### config.mk
export PLATFORM = ihp-sg13g2
export DESIGN_NAME = byte_fifo
export DESIGN_NICKNAME = d
export VERILOG_FILES = /design/src/rtl/byte_fifo.sv
export SDC_FILE = /design/constraint.sdc
export NUM_CORES = 1
export LEC_CHECK = 0
export BUFFER_PORTS_ARGS = -buffer_cell sg13g2_buf_1
export CAP_MARGIN = 10
export CORE_ASPECT_RATIO = 0.6
export CORE_UTILIZATION = 45
export CTS_BUF_LIST = sg13g2_buf_4
export DETAILED_ROUTE_END_ITERATION = 8
export GPL_TIMING_DRIVEN = 0
export PLACE_DENSITY = 0.71
export SKIP_LAST_GASP = 1
export SLEW_MARGIN = 20
export SYNTH_ARGS = -nofsm -noshare
export SYNTH_HDL_FRONTEND = slang
export SYNTH_SLANG_ARGS = --single-unit
export TNS_END_PERCENT = 20
### constraint.sdc
create_clock -name i_clk -period 1.7 [get_ports i_clk]
set_input_delay 0.34 -clock i_clk [delete_from_list [all_inputs] [get_ports i_clk]]
set_output_delay 0.34 -clock i_clk [all_outputs]
set_load 0.005 [all_outputs]
### src/rtl/byte_fifo.sv
// byte_fifo: DEPTH x 8 first-word fall-through FIFO with a registered occupancy count.
// Define BYTE_FIFO_ERR_EN to add sticky o_overflow / o_underflow flags.
// When the macro is undefined, the flags and their ports are not built.
module byte_fifo #(
    parameter int unsigned DEPTH = 8
) (
    input  logic                     i_clk,
    input  logic                     i_reset,
    input  logic                     i_we,
    input  logic [7:0]               i_wdata,
    input  logic                     i_re,
    output logic [7:0]               o_rdata,
    output logic [$clog2(DEPTH):0]   o_records,
    output logic                     o_empty,
`ifdef BYTE_FIFO_ERR_EN
    output logic                     o_full,
    output logic                     o_overflow,
    output logic                     o_underflow
`else
    output logic                     o_full
`endif
);

    localparam int unsigned AW = $clog2(DEPTH);
    localparam int unsigned CW = AW + 1;
    localparam logic [CW-1:0] FULL_CNT = CW'(DEPTH);

    logic [7:0]    mem [DEPTH];
    logic [AW-1:0] wr_ptr;
    logic [AW-1:0] rd_ptr;
    logic [CW-1:0] cnt_next;
    logic          wr_acc;
    logic          rd_acc;

    // Acceptance uses the registered flags, so a write into a full FIFO is
    // dropped even when a read frees a slot on the same edge.
    always_comb begin
        wr_acc = i_we & ~o_full;
        rd_acc = i_re & ~o_empty;
    end

    // Next occupancy: simultaneous accepted write and read cancel out.
    always_comb begin
        cnt_next = o_records;
        case ({wr_acc, rd_acc})
            2'b10:   cnt_next = o_records + CW'(1);
            2'b01:   cnt_next = o_records - CW'(1);
            default: cnt_next = o_records;
        endcase
    end

    // Storage array, deliberately unreset; contents are hidden while empty.
    always_ff @(posedge i_clk) begin
        if (wr_acc && !i_reset) begin
            mem[wr_ptr] <= i_wdata;
        end
    end

    // Pointers, count, and empty/full registered together so the flags never glitch.
    always_ff @(posedge i_clk or posedge i_reset) begin
        if (i_reset) begin
            wr_ptr    <= '0;
            rd_ptr    <= '0;
            o_records <= '0;
            o_empty   <= 1'b1;
            o_full    <= 1'b0;
        end else begin
            if (wr_acc) begin
                wr_ptr <= wr_ptr + AW'(1);
            end
            if (rd_acc) begin
                rd_ptr <= rd_ptr + AW'(1);
            end
            o_records <= cnt_next;
            o_empty   <= (cnt_next == '0);
            o_full    <= (cnt_next == FULL_CNT);
        end
    end

    // Fall-through head of the queue.
    always_comb begin
        o_rdata = mem[rd_ptr];
    end

`ifdef BYTE_FIFO_ERR_EN
    // Sticky error flags; only reset clears them.
    always_ff @(posedge i_clk or posedge i_reset) begin
        if (i_reset) begin
            o_overflow  <= 1'b0;
            o_underflow <= 1'b0;
        end else begin
            if (i_we && o_full) begin
                o_overflow <= 1'b1;
            end
            if (i_re && o_empty) begin
                o_underflow <= 1'b1;
            end
        end
    end
`endif

endmodule

* After elaboration in Yosys (flattened, before gate mapping) *
Memories as Yosys holds them, arrays and structs flattened.
Cells that the tools add are included.

storage, ports and cells
  flip-flop bits (word level) = 12
  memory bits (writable) = 64
  output and inout port bits = 14
  logic and storage cells = 23
  memories = 1

cells by class
  $add $sub $neg = 4
  eq/ne operators = 3
  muxes and demuxes = 3
  bitwise gates (word level) = 4
  reductions and logical operators = 3

memory list
  name  words  width  read ports  clocked after Yosys merged registers in  wr ports  line  text
  mem   8      8      1           0                                        1         28    logic [7:0] mem [DEPTH];

operators by type and width
  kind                                                  count
  case mux 4 bit (2 select lines)                       1
  adder 3 x 1 -> 3 bit (second input constant)          2
  adder 4 x 1 -> 4 bit (second input constant)          1
  equality test 4 bit (second input constant)           1
  logical NOT 4 bit                                     1
  subtractor 4 x 1 -> 4 bit (second input constant)     1
  AND 1 bit                                             2
  equality test 2 x 1 -> 1 bit (second input constant)  1
  equality test 2 bit (second input constant)           1
  two-way mux 1 bit                                     2
  NOT 1 bit                                             2
  logical AND 1 bit                                     1
  logical NOT 1 bit                                     1

* Depth between registers and ports, before layout *
Gate-level depths: netlist of the first run.

  depth in word-level cells = 5
  depth in mapped cells = 5

* Worst setup path before layout of the first run *
Ideal clock, no wire load.

  kind = in2reg
  from = input port i_reset
  to = memory mem[3][1]
  setup time = 0.122 ns
  data arrival time = 1.284 ns
  slack = 0.294 ns
  cell stages on the path = 4
  cells stage by stage = inv_1 -> nand3_1 -> nor3_2 -> mux2_1

between the ends
  word-level cells in the longest chain between the ends = 4

RTL lines
  item                                     line  text
  start: declaration                       8     input logic i_reset,
  logical NOT 1 bit (no source line)       -
  logical AND 1 bit                        54    if (wr_acc && !i_reset) begin
  two-way mux 1 bit                        54
  two-way mux 1 bit (not written as such)  55    mem[wr_ptr] <= i_wdata;
  end: declaration                         28

No other way between the ends.

* Worst setup path in the final report of the first run *
  from = register rd_ptr[0]
  to = output port o_rdata[4]

between the ends
  word-level cells in the longest chain between the ends = 1

RTL lines
  item                      line  text
  start: declaration        30    logic [AW-1:0] rd_ptr;
  start signal: assignment  72    rd_ptr <= rd_ptr + AW'(1);
  memory (8 x 8 bit)        -
  end: declaration          12    output logic [7:0] o_rdata,

No other way between the ends.

==> results of run 1 <==
-- area by class of cell --
cell class / instances / area, um^2
inverters: 6 / 32.66
plain buffers: 10 / 94.35
clock inverters: 4 / 21.77
flip-flops and latches: 76 / 3723
clock buffers: 17 / 246.8
multi-input cells: 137 / 2457
repair buffers: 33 / 306.6
fillers: 663 / 5882
tie cells: 64 / 464.5
-- kinds of logic after synthesis --
| family | share of synthesized area [%] |
|---|---|
| muxes | 30.42 |
| DFF | 59.12 |
| other | 0.1152 |
| buffers and inverters | 1.757 |
| AOI/OAI and AO/OA | 0.7473 |
| xor gates and xnor gates | 2.535 |
| and+or+nand+nor | 5.301 |
-- stage by stage --
| stage | utilization, % | setup TNS, ns | hold slack (ns) | power [uW] |
|---|---|---|---|---|
| after floorplan | - | 0 | 0.2916 | 5314 |
| after global placement | 52.43 | -3.226 | 0.3077 | 5780 |
| after detailed placement | 52.87 | -5.343 | 0.3100 | 5877 |
| after CTS | 55.52 | 0 | 0.2517 | 6741 |
| after global routing | 55.53 | -0.2019 | 0.2508 | 7013 |
| final | 55.53 | 0 | 0.2676 | 6679 |
-- routing by layer --
| layer | track usage (%) | vias up | wire, um |
|---|---|---|---|
| Metal1 | - | 1089 | - |
| Metal3 | 10.48 | 21 | 4918 |
| Metal5 | 0 | - | 0 |
| Metal2 | 14.20 | 938 | 5085 |
| Metal4 | 0 | 0 | 71 |
-- worst max-delay path, stage by stage (launching register included) --
cell,delay [ns]
dfrbpq_1,0.17
buf_2,0.10
buf_8,0.12
buf_8,0.09
buf_8,0.10
mux4_1,0.22
mux2_1,0.12
buf_1,0.08
-- cells in the final DEF, fill, tap and decap left out --
master	n
dfrbpq_1	76
mux2_1	72
tiehi	64
buf_1	34
buf_4	17
mux4_1	16
xnor2_1	11
inv_1	10
nand3_1	8
buf_8	5
nor2_1	5
buf_2	4
nand2_1	3
and2_1	3
a22oi_1	3
nor3_1	3
nor3_2	3
nand2b_1	2
nand4_1	1
nor2b_2	1
and4_1	1
or2_1	1
nand3b_1	1
nand2_2	1
nor4_1	1
a221oi_1	1
-- power groups by stage --
stage                     Clock (uW)  Sequential, uW  Combinational [uW]
final                            767            3930                1980
after global routing             855            4000                2160
after CTS                        782            3930                2030
after detailed placement           0            3960                1920
after global placement             0            3950                1830
after floorplan                    0            3850                1460
-- worst max path at each step --
stage	start	slack (ns)	end
CTS	rd_ptr[2]$_DFFE_PP0P_	0.007	o_rdata[0]
floorplan	i_reset	0.29	mem[3][1]$_DFFE_PP_
global route	rd_ptr[0]$_DFFE_PP0P_	-0.05	o_rdata[6]
detailed placement	rd_ptr[0]$_DFFE_PP0P_	-0.34	o_rdata[2]
global placement	i_reset	-0.16	mem[5][0]$_DFFE_PP_
finish	rd_ptr[0]$_DFFE_PP0P_	0.07	o_rdata[4]
-- what timing repair did --
action | in CTS | in global routing
setup buffers | 0 | 0
hold buffers | 0 | 0
pin swaps | 0 | 0
setup endpoints to repair | 8 | 6
gates resized for setup | 15 | 1
-- registers in the layout, summed over array words and instances, names as in the netlist --
| register | count |
|---|---|
| o_records | 4 |
| wr_ptr | 3 |
| rd_ptr | 3 |
| o_empty | 1 |
| mem | 64 |
| o_full | 1 |
==> metrics.md, run 1 <==
| Metric | Value |
|---|---|
| Outcome | `complete, but fails checks` |
| Failing checks | `max-fanout violations` |
| Cell accounting for the most synthesized area | `dfrbpq_1` |
| Tapcell Cnt | `0` |
| P_sw | `1433 uW` |
| CTS Buf Count | `17` |
| Initial Utilization | `47.61%` |
| HP Start | `i_re` |
| Final worst slack | `0.06594 ns` |
| Placed cell area | `6995 um^2` |
| DRC | `0` |
| Crit path DAT | `1.29 ns` |
| Mapped cell area | `6298 um^2` |
| Peak VDD IR | `11.78 mV` |
| Yosys Warn Count | `1` |
| Critical-path maximum fanout | `8` |
| Post-synth top flop | `dfrbpq_1` |
| Clock slew at reported path FFs | `0.04 ns` |
| Setup crit end kind | `output port` |
| Top cells by count, synth | `dfrbpq_1 (76), mux2_1 (72), mux4_1 (16), xnor2_1 (11), nand3_1 (8)` |
| Hold path endpoint | `rd_ptr[2]$_DFFE_PP0P_` |
| Top post-synthesis cells by area | `dfrbpq_1 (59%), mux2_1 (21%), mux4_1 (9.7%), xnor2_1 (2.5%), nand3_1 (1.2%)` |
| Max Slew Vio Count | `0` |
| Unrepaired setup endpoints after global routing | `yes` |
| Worst Reg-to-Reg Cells | `4` |
| Die outline width | `187.7 um` |
| Worst Max-Slew Pin Slew | `0.5558 ns` |
| Clock power share | `11.5%` |
| DR iter-0 viols | `109` |
| Initial antenna violation count | `0` |
| Yosys top cell area share | `59.12%` |
| Worst r2r dst | `mem[5][7]$_DFFE_PP_` |
| Fmax | `0.6120 GHz` |
| DR vias/cell | `5.902` |
| Int Pwr | `5246 uW` |
| DP HPWL | `7300 um` |
| Max-fanout violation count | `1` |
| Placed instance count | `326` |
| Flop2flop setup slack | `0.20 ns` |
| P_leak | `0.4149 uW` |
| Final Hold Fails | `0` |
| Max-cap viol count | `0` |
| Worst Path Required | `1.36 ns` |
| Layout area overhead | `16.65%` |
| Clock Skew | `0.004244 ns` |
| Vert. Die Dim | `126.6 um` |
| Final net count | `357` |
| DR pass1 iterations | `4` |
| Power Dens Cells | `909.1 nW/um^2` |
| Period Utilization, post-route | `96.12%` |
| CTS Root Cell | `buf_4` |
| H-tree levels | `4` |
| Number of global-route vias before repair | `2,225` |
| Row count | `23` |
| CTS tree | `done` |
| Post-synthesis register bit count | `76` |
| Ports | `26` |
| Pre-CTS WS | `-0.3425 ns` |
| Final WL | `10,080 um` |
| IO Port Bufs | `25` |
| Worst setup SP type | `register` |
| # setup viols final | `0` |
| Critical path class | `register to output port` |
| Flop pwr share | `58.8%` |
| Core area | `13,230 um^2` |
| Synthesized area per cell | `27.38 um^2` |
| Routed Antenna Nets | `0` |
| Sequential fraction of the synthesis area | `59.12%` |
| # diodes | `0` |
| Slew margin rel. | `77.83%` |
| Die Area | `23,770 um^2` |
| Final cell count without fillers | `347` |
| Syn Inst Count | `230` |
| Hold path depth | `3` |
| Total number of vias | `2,048` |
| Pin count of the biggest net entering global routing | `17` |
| Worst-Skew Late Latency | `0.29 ns` |
| Clock buffer depth | `2` |
| HP Class | `primary input to register` |
| Gr usage total | `6.058%` |
| Clock sinks | `76` |
| Switch share | `21.45%` |
| First-pass GRT wire length | `15,360 um` |
| Logic pwr share | `29.7%` |
| Final worst path period need | `1.634 ns` |
| Top-count cell post-synth | `dfrbpq_1` |
| Distinct cells, synth | `24` |
| Fraction of layout cells with a size suffix above 1 | `8.934%` |
| GPL Wtd Cong | `0.4624` |
| Post-route cell area | `7347 um^2` |
| Grt ovf | `0` |
| Routed len/inst | `29.03 um` |
| RR Startpoint | `o_full$_DFF_PP0_` |
(Power assumes the default switching activity.)
==> inputs of run 2 (changes only) <==
Clock period 1.7 ns to 1.75 ns, I/O delays scaled along.
==> metrics.md, run 2 (synthesized netlist as in run 1, its figures left out) <==
| Metric | Value |
|---|---|
| DP HPWL | `7300 um` |
| Clock buffer depth | `2` |
| Most frequent cells in the layout | `dfrbpq_1 (76), mux2_1 (72), tiehi (64)` |
| Gr usage total | `6.062%` |
| Layout area overhead | `16.65%` |
| Hold path depth | `3` |
| WL Metal3 | `4920 um` |
| Top flop regs | `mem (64), o_records (4)` |
| Int Pwr | `5096 uW` |
| Fmax | `0.6078 GHz` |
| Worst Reg-to-Reg Cells | `4` |
| Die outline width | `187.7 um` |
| Final net count | `357` |
| Crit path DAT | `1.30 ns` |
| Final WL | `10,100 um` |
| Worst Path Required | `1.40 ns` |
| Clock power share | `11.5%` |
| # setup viols final | `0` |
| Failing checks | `max-fanout violations` |
| CTS tree | `done` |
| DR iter-0 viols | `101` |
| Switch share | `21.48%` |
| Most common cell type on the critical path | `buf_8` |
| Die Area | `23,770 um^2` |
| Post-route cell area | `7347 um^2` |
| Worst-Skew Late Latency | `0.29 ns` |
| First-pass GRT wire length | `15,380 um` |
| Worst setup SP type | `register` |
| Slew margin rel. | `77.68%` |
| Critical Path Stages | `7` |
| Clock slew at reported path FFs | `0.04 ns` |
| Critical path class | `register to output port` |
| H-tree levels | `4` |
| Max Slew Vio Count | `0` |
| Period Utilization, post-route | `94.01%` |
| Max-fanout violation count | `1` |
| HP Class | `primary input to register` |
| Final worst path period need | `1.645 ns` |
| Final Hold Fails | `0` |
| IO Port Bufs | `25` |
| Number of global-route vias before repair | `2,223` |
| Fill count | `664` |
| DR vias/cell | `5.911` |
| Outcome | `complete, but fails checks` |
| Commonest non-fill, non-tap cell in the layout | `dfrbpq_1` |
| Tapcell Cnt | `0` |
| Pin count of the biggest net entering global routing | `17` |
| Routed len/inst | `29.11 um` |
| Wire length on Metal2 | `5113 um` |
| Fraction of layout cells with a size suffix above 1 | `8.934%` |
| Flop pwr share | `58.8%` |
| Worst Max-Slew Pin Slew | `0.5597 ns` |
| DR pass1 iterations | `4` |
| Pre-CTS WS | `-0.3025 ns` |
| Setup crit end kind | `output port` |
| # diodes | `0` |
| Peak VDD IR | `11.46 mV` |
| CTS Root Cell | `buf_4` |
| Ports | `26` |
| Final worst slack | `0.1048 ns` |
| DRC | `0` |
| Max reg flops | `64` |
| Vert. Die Dim | `126.6 um` |
| Unrepaired setup endpoints after global routing | `yes` |
| Area of the multi-input gates | `2457 um^2` |
| Reg area | `3723 um^2` |
| Crit path buffers/inverters | `5` |
| Post-CTS Hold Buffers | `0` |
| Hold WS | `0.2767 ns` |
| Clock sinks | `76` |
| Metal4 routed wirelength | `69 um` |
| GPL Wtd Cong | `0.4624` |
| Clock Skew | `0.004250 ns` |
| P_leak | `0.4149 uW` |
| Row count | `23` |
| Placed cell area | `6995 um^2` |
| Core area | `13,230 um^2` |
| Top Family by Delay on Critical Path | `buffers and inverters` |
| Max-cap viol count | `0` |
| Power Dens Cells | `883.5 nW/um^2` |
| P_sw | `1394 uW` |
| Critical-path maximum fanout | `8` |
| Initial Utilization | `47.61%` |
| Critical Path, Cell by Cell | `buf_2, buf_8, buf_8, buf_8, mux4_1, mux2_1, buf_1` |
| Top reg by flops | `mem` |
| CTS Buf Count | `17` |
| Routed Antenna Nets | `0` |
| Slowest cell on the critical path | `mux4_1` |
| Total number of vias | `2,051` |
| Logic pwr share | `29.7%` |
| CP max stage delay | `0.22 ns` |
| Grt ovf | `0` |
| Initial antenna violation count | `0` |
run 2: cell counts in the layout (fill, tap and decap cells not counted):
No cell type changed its count.
run 2: what timing repair did:
| action | 4_1_cts | 5_1_grt |
|---|---|---|
| resized for setup | 13 | 3 |
| setup buffers | 0 | 0 |
| setup endpoints to repair | 8 | 6 |
run 2: final timing paths:
path / from / endpoint / slack (ns)
worst max-delay path: rd_ptr[0]$_DFFE_PP0P_ / o_rdata[4] / 0.10
worst min-delay path: i_re / rd_ptr[2]$_DFFE_PP0P_ / 0.28
worst max register to register: o_full$_DFF_PP0_ / mem[5][7]$_DFFE_PP_ / 0.25
worst min register to register: mem[6][1]$_DFFE_PP_ / mem[6][1]$_DFFE_PP_ / 0.32
max in group asynchronous: i_reset / o_empty$_DFF_PP1_ / 1.15
min in group asynchronous: i_reset / rd_ptr[0]$_DFFE_PP0P_ / 0.48
run 2: tightest hold or removal path: cells and delay by family:
family | cells | cell delay [ns]
XOR/XNOR | 1 | 0.05
AND/OR/NAND/NOR | 1 | 0.06
buffers and inverters | 1 | 0.07
run 2: power groups by stage:
| stage | clock network [uW] | registers, uW | logic [uW] |
|---|---|---|---|
| finish | 746 | 3820 | 1930 |
| global placement | 0 | 3830 | 1780 |
| detailed placement | 0 | 3850 | 1860 |
| floorplan | 0 | 3740 | 1420 |
| global route | 830 | 3880 | 2100 |
| CTS | 760 | 3820 | 1940 |
run 2: final cells by class:
| cell class | count | area share, % |
|---|---|---|
| flip-flops and latches | 76 | 50.68 |
| plain buffers | 10 | 1.284 |
| tie cells | 64 | 6.323 |
| clock inverters | 4 | 0.2964 |
| clock buffers | 17 | 3.359 |
| repair buffers | 33 | 4.174 |
| multi-input cells | 137 | 33.44 |
| inverters | 6 | 0.4446 |
run 2: metrics by stage:
step | std cells | util, % | TNS (ns) | power, uW
2_1_floorplan | 293 | - | 0 | 5162
3_3_place_gp | 318 | 52.43 | -2.266 | 5615
3_5_place_dp | 326 | 52.87 | -4.183 | 5709
4_1_cts | 347 | 55.38 | 0 | 6523
5_1_grt | 347 | 55.53 | -0.01995 | 6813
6_report | 347 | 55.53 | 0 | 6490
run 2: routing by layer:
layer / GRT usage, % / share of wire, % / vias up
Metal1: - / - / 1089
Metal5: 0 / 0 / -
Metal2: 14.22 / 51 / 941
Metal4: 0 / 0.68 / 0
Metal3: 10.48 / 49 / 21
==> inputs of run 3 (changes only) <==
Settings changed: GPL_ROUTABILITY_DRIVEN set to 0, REMOVE_ABC_BUFFERS set to 1.
==> metrics.md, run 3 (synthesized netlist as in run 1, its figures left out) <==
| Metric | Value |
|---|---|
| Outcome | `complete, but fails checks` |
| Failing checks | `max-fanout violations` |
| Post-CTS Hold Buffers | `0` |
| P_sw | `1355 uW` |
| HP Class | `primary input to register` |
| H-tree levels | `4` |
| Final worst path period need | `1.677 ns` |
| Top flop regs | `mem (64), o_records (4)` |
| Clock power share | `11.7%` |
| DR pass1 iterations | `4` |
| Commonest non-fill, non-tap cell in the layout | `dfrbpq_1` |
| Placed instance count | `316` |
| Max reg flops | `64` |
| Vert. Die Dim | `126.6 um` |
| Die Area | `23,770 um^2` |
| Flop2flop setup slack | `0.17 ns` |
| Clock Skew | `0.005134 ns` |
| Pin count of the biggest net entering global routing | `17` |
| Period Utilization, post-route | `95.81%` |
| Ports | `26` |
| Setup crit end kind | `output port` |
| Routed Antenna Nets | `0` |
| Post-CTS Setup Inserts | `0` |
| Grt ovf | `0` |
| Worst Max-Slew Pin Slew | `0.6326 ns` |
| Initial antenna violation count | `0` |
| Number of global-route vias before repair | `2,140` |
| Fmax | `0.5964 GHz` |
| # diodes | `0` |
| Most frequent cells in the layout | `dfrbpq_1 (76), mux2_1 (72), tiehi (64)` |
| Switch share | `21.33%` |
| Max-fanout violation count | `1` |
| Clock buffer depth | `2` |
| DR vias/cell | `5.757` |
| Crit path DAT | `1.33 ns` |
| Clock sinks | `76` |
| Peak VDD IR | `12.32 mV` |
| HP Start | `i_re` |
| Critical-path maximum fanout | `8` |
| Clock slew at reported path FFs | `0.04 ns` |
| Tapcell Cnt | `0` |
| Max Slew Vio Count | `0` |
| Final Hold Fails | `0` |
| Hold path endpoint | `rd_ptr[1]$_DFFE_PP0P_` |
| Worst Path Required | `1.40 ns` |
| Worst r2r dst | `mem[4][0]$_DFFE_PP_` |
| P_leak | `0.4184 uW` |
| CTS tree | `done` |
| DRC | `0` |
| Int Pwr | `4999 uW` |
| Final WL | `9818 um` |
| Top reg by flops | `mem` |
| Crit path from | `rd_ptr[1]$_DFFE_PP0P_` |
| IO Port Bufs | `25` |
| Row count | `23` |
| Worst-Skew Late Latency | `0.29 ns` |
| First-pass GRT wire length | `15,030 um` |
| Die outline width | `187.7 um` |
| Gr usage total | `5.901%` |
| Core area | `13,230 um^2` |
| # setup viols final | `0` |
| Slew margin rel. | `74.77%` |
| Initial Utilization | `47.61%` |
| Post-layout util | `54.38%` |
| Logic pwr share | `27.5%` |
| CTS Root Cell | `buf_4` |
| Routed len/inst | `29.13 um` |
| Total number of vias | `1,940` |
| Power Dens Cells | `883.3 nW/um^2` |
| RR Startpoint | `o_full$_DFF_PP0_` |
| CTS Buf Count | `17` |
| Unrepaired setup endpoints after global routing | `yes` |
| Pre-CTS WS | `-0.1174 ns` |
| Flop pwr share | `60.8%` |
| Worst setup SP type | `register` |
| Layout area overhead | `14.23%` |
| DP HPWL | `6986 um` |
| DR iter-0 viols | `71` |
| Hold path depth | `3` |
| Final cell count without fillers | `337` |
| Critical path class | `register to output port` |
| Final net count | `347` |
| Max-cap viol count | `0` |
| Hold WS | `0.2887 ns` |
| Worst Reg-to-Reg Cells | `4` |
| Fraction of layout cells with a size suffix above 1 | `7.122%` |
| Final worst slack | `0.07334 ns` |
run 3: power by group through the flow:
stage / sequential (uW) / combinational (uW) / clock (uW)
2_1_floorplan: 3880 / 1270 / 0
3_3_place_gp: 4040 / 1560 / 0
3_5_place_dp: 3900 / 1750 / 0
4_1_cts: 3870 / 1770 / 769
5_1_grt: 3940 / 1900 / 831
6_report: 3860 / 1750 / 741
run 3: area by class of cell:
class / instances / area (um^2)
Inverter: 6 / 32.66
Timing Repair Buffer: 33 / 248.6
Multi-Input combinational cell: 137 / 2457
Fill cell: 682 / 6035
Tie cell: 64 / 464.5
Clock inverter: 4 / 21.77
Clock buffer: 17 / 246.8
Sequential cell: 76 / 3723
run 3: what timing repair did:
action | 4_1_cts | 5_1_grt
pin swaps | 0 | 0
gates resized for setup | 1 | 2
endpoints found under the setup margin | 7 | 8
run 3: routing by layer:
metal | track usage [%] | up-vias | routed length, um
Metal4 | 0 | 0 | 67
Metal1 | - | 1073 | -
Metal5 | 0 | - | 0
Metal3 | 10.64 | 8 | 4953
Metal2 | 13.25 | 859 | 4796
run 3: worst max path at each step:
stage | slack (ns) | end | cells past startpoint
2_1_floorplan | 0.33 | mem[3][1]$_DFFE_PP_ | 4
3_3_place_gp | -0.1 | mem[5][6]$_DFFE_PP_ | 5
3_5_place_dp | -0.12 | mem[3][6]$_DFFE_PP_ | 6
4_1_cts | -0.07 | o_rdata[1] | 4
5_1_grt | -0.03 | o_rdata[0] | 4
6_report | 0.07 | o_rdata[0] | 4
run 3: metrics by stage:
stage	TNS, ns	power [uW]	instance area (um^2)
6_report	0	6354	7194
5_1_grt	-0.04059	6675	7194
3_3_place_gp	-2.342	5597	6858
3_5_place_dp	-2.380	5657	6916
2_1_floorplan	0	5149	6677
4_1_cts	-0.1849	6412	7187
run 3: worst max-delay path: stages (launching register included):
cell and delay, ns:
dfrbpq_1 0.24, buf_1 0.29, mux4_1 0.31, mux2_1 0.12, buf_1 0.08
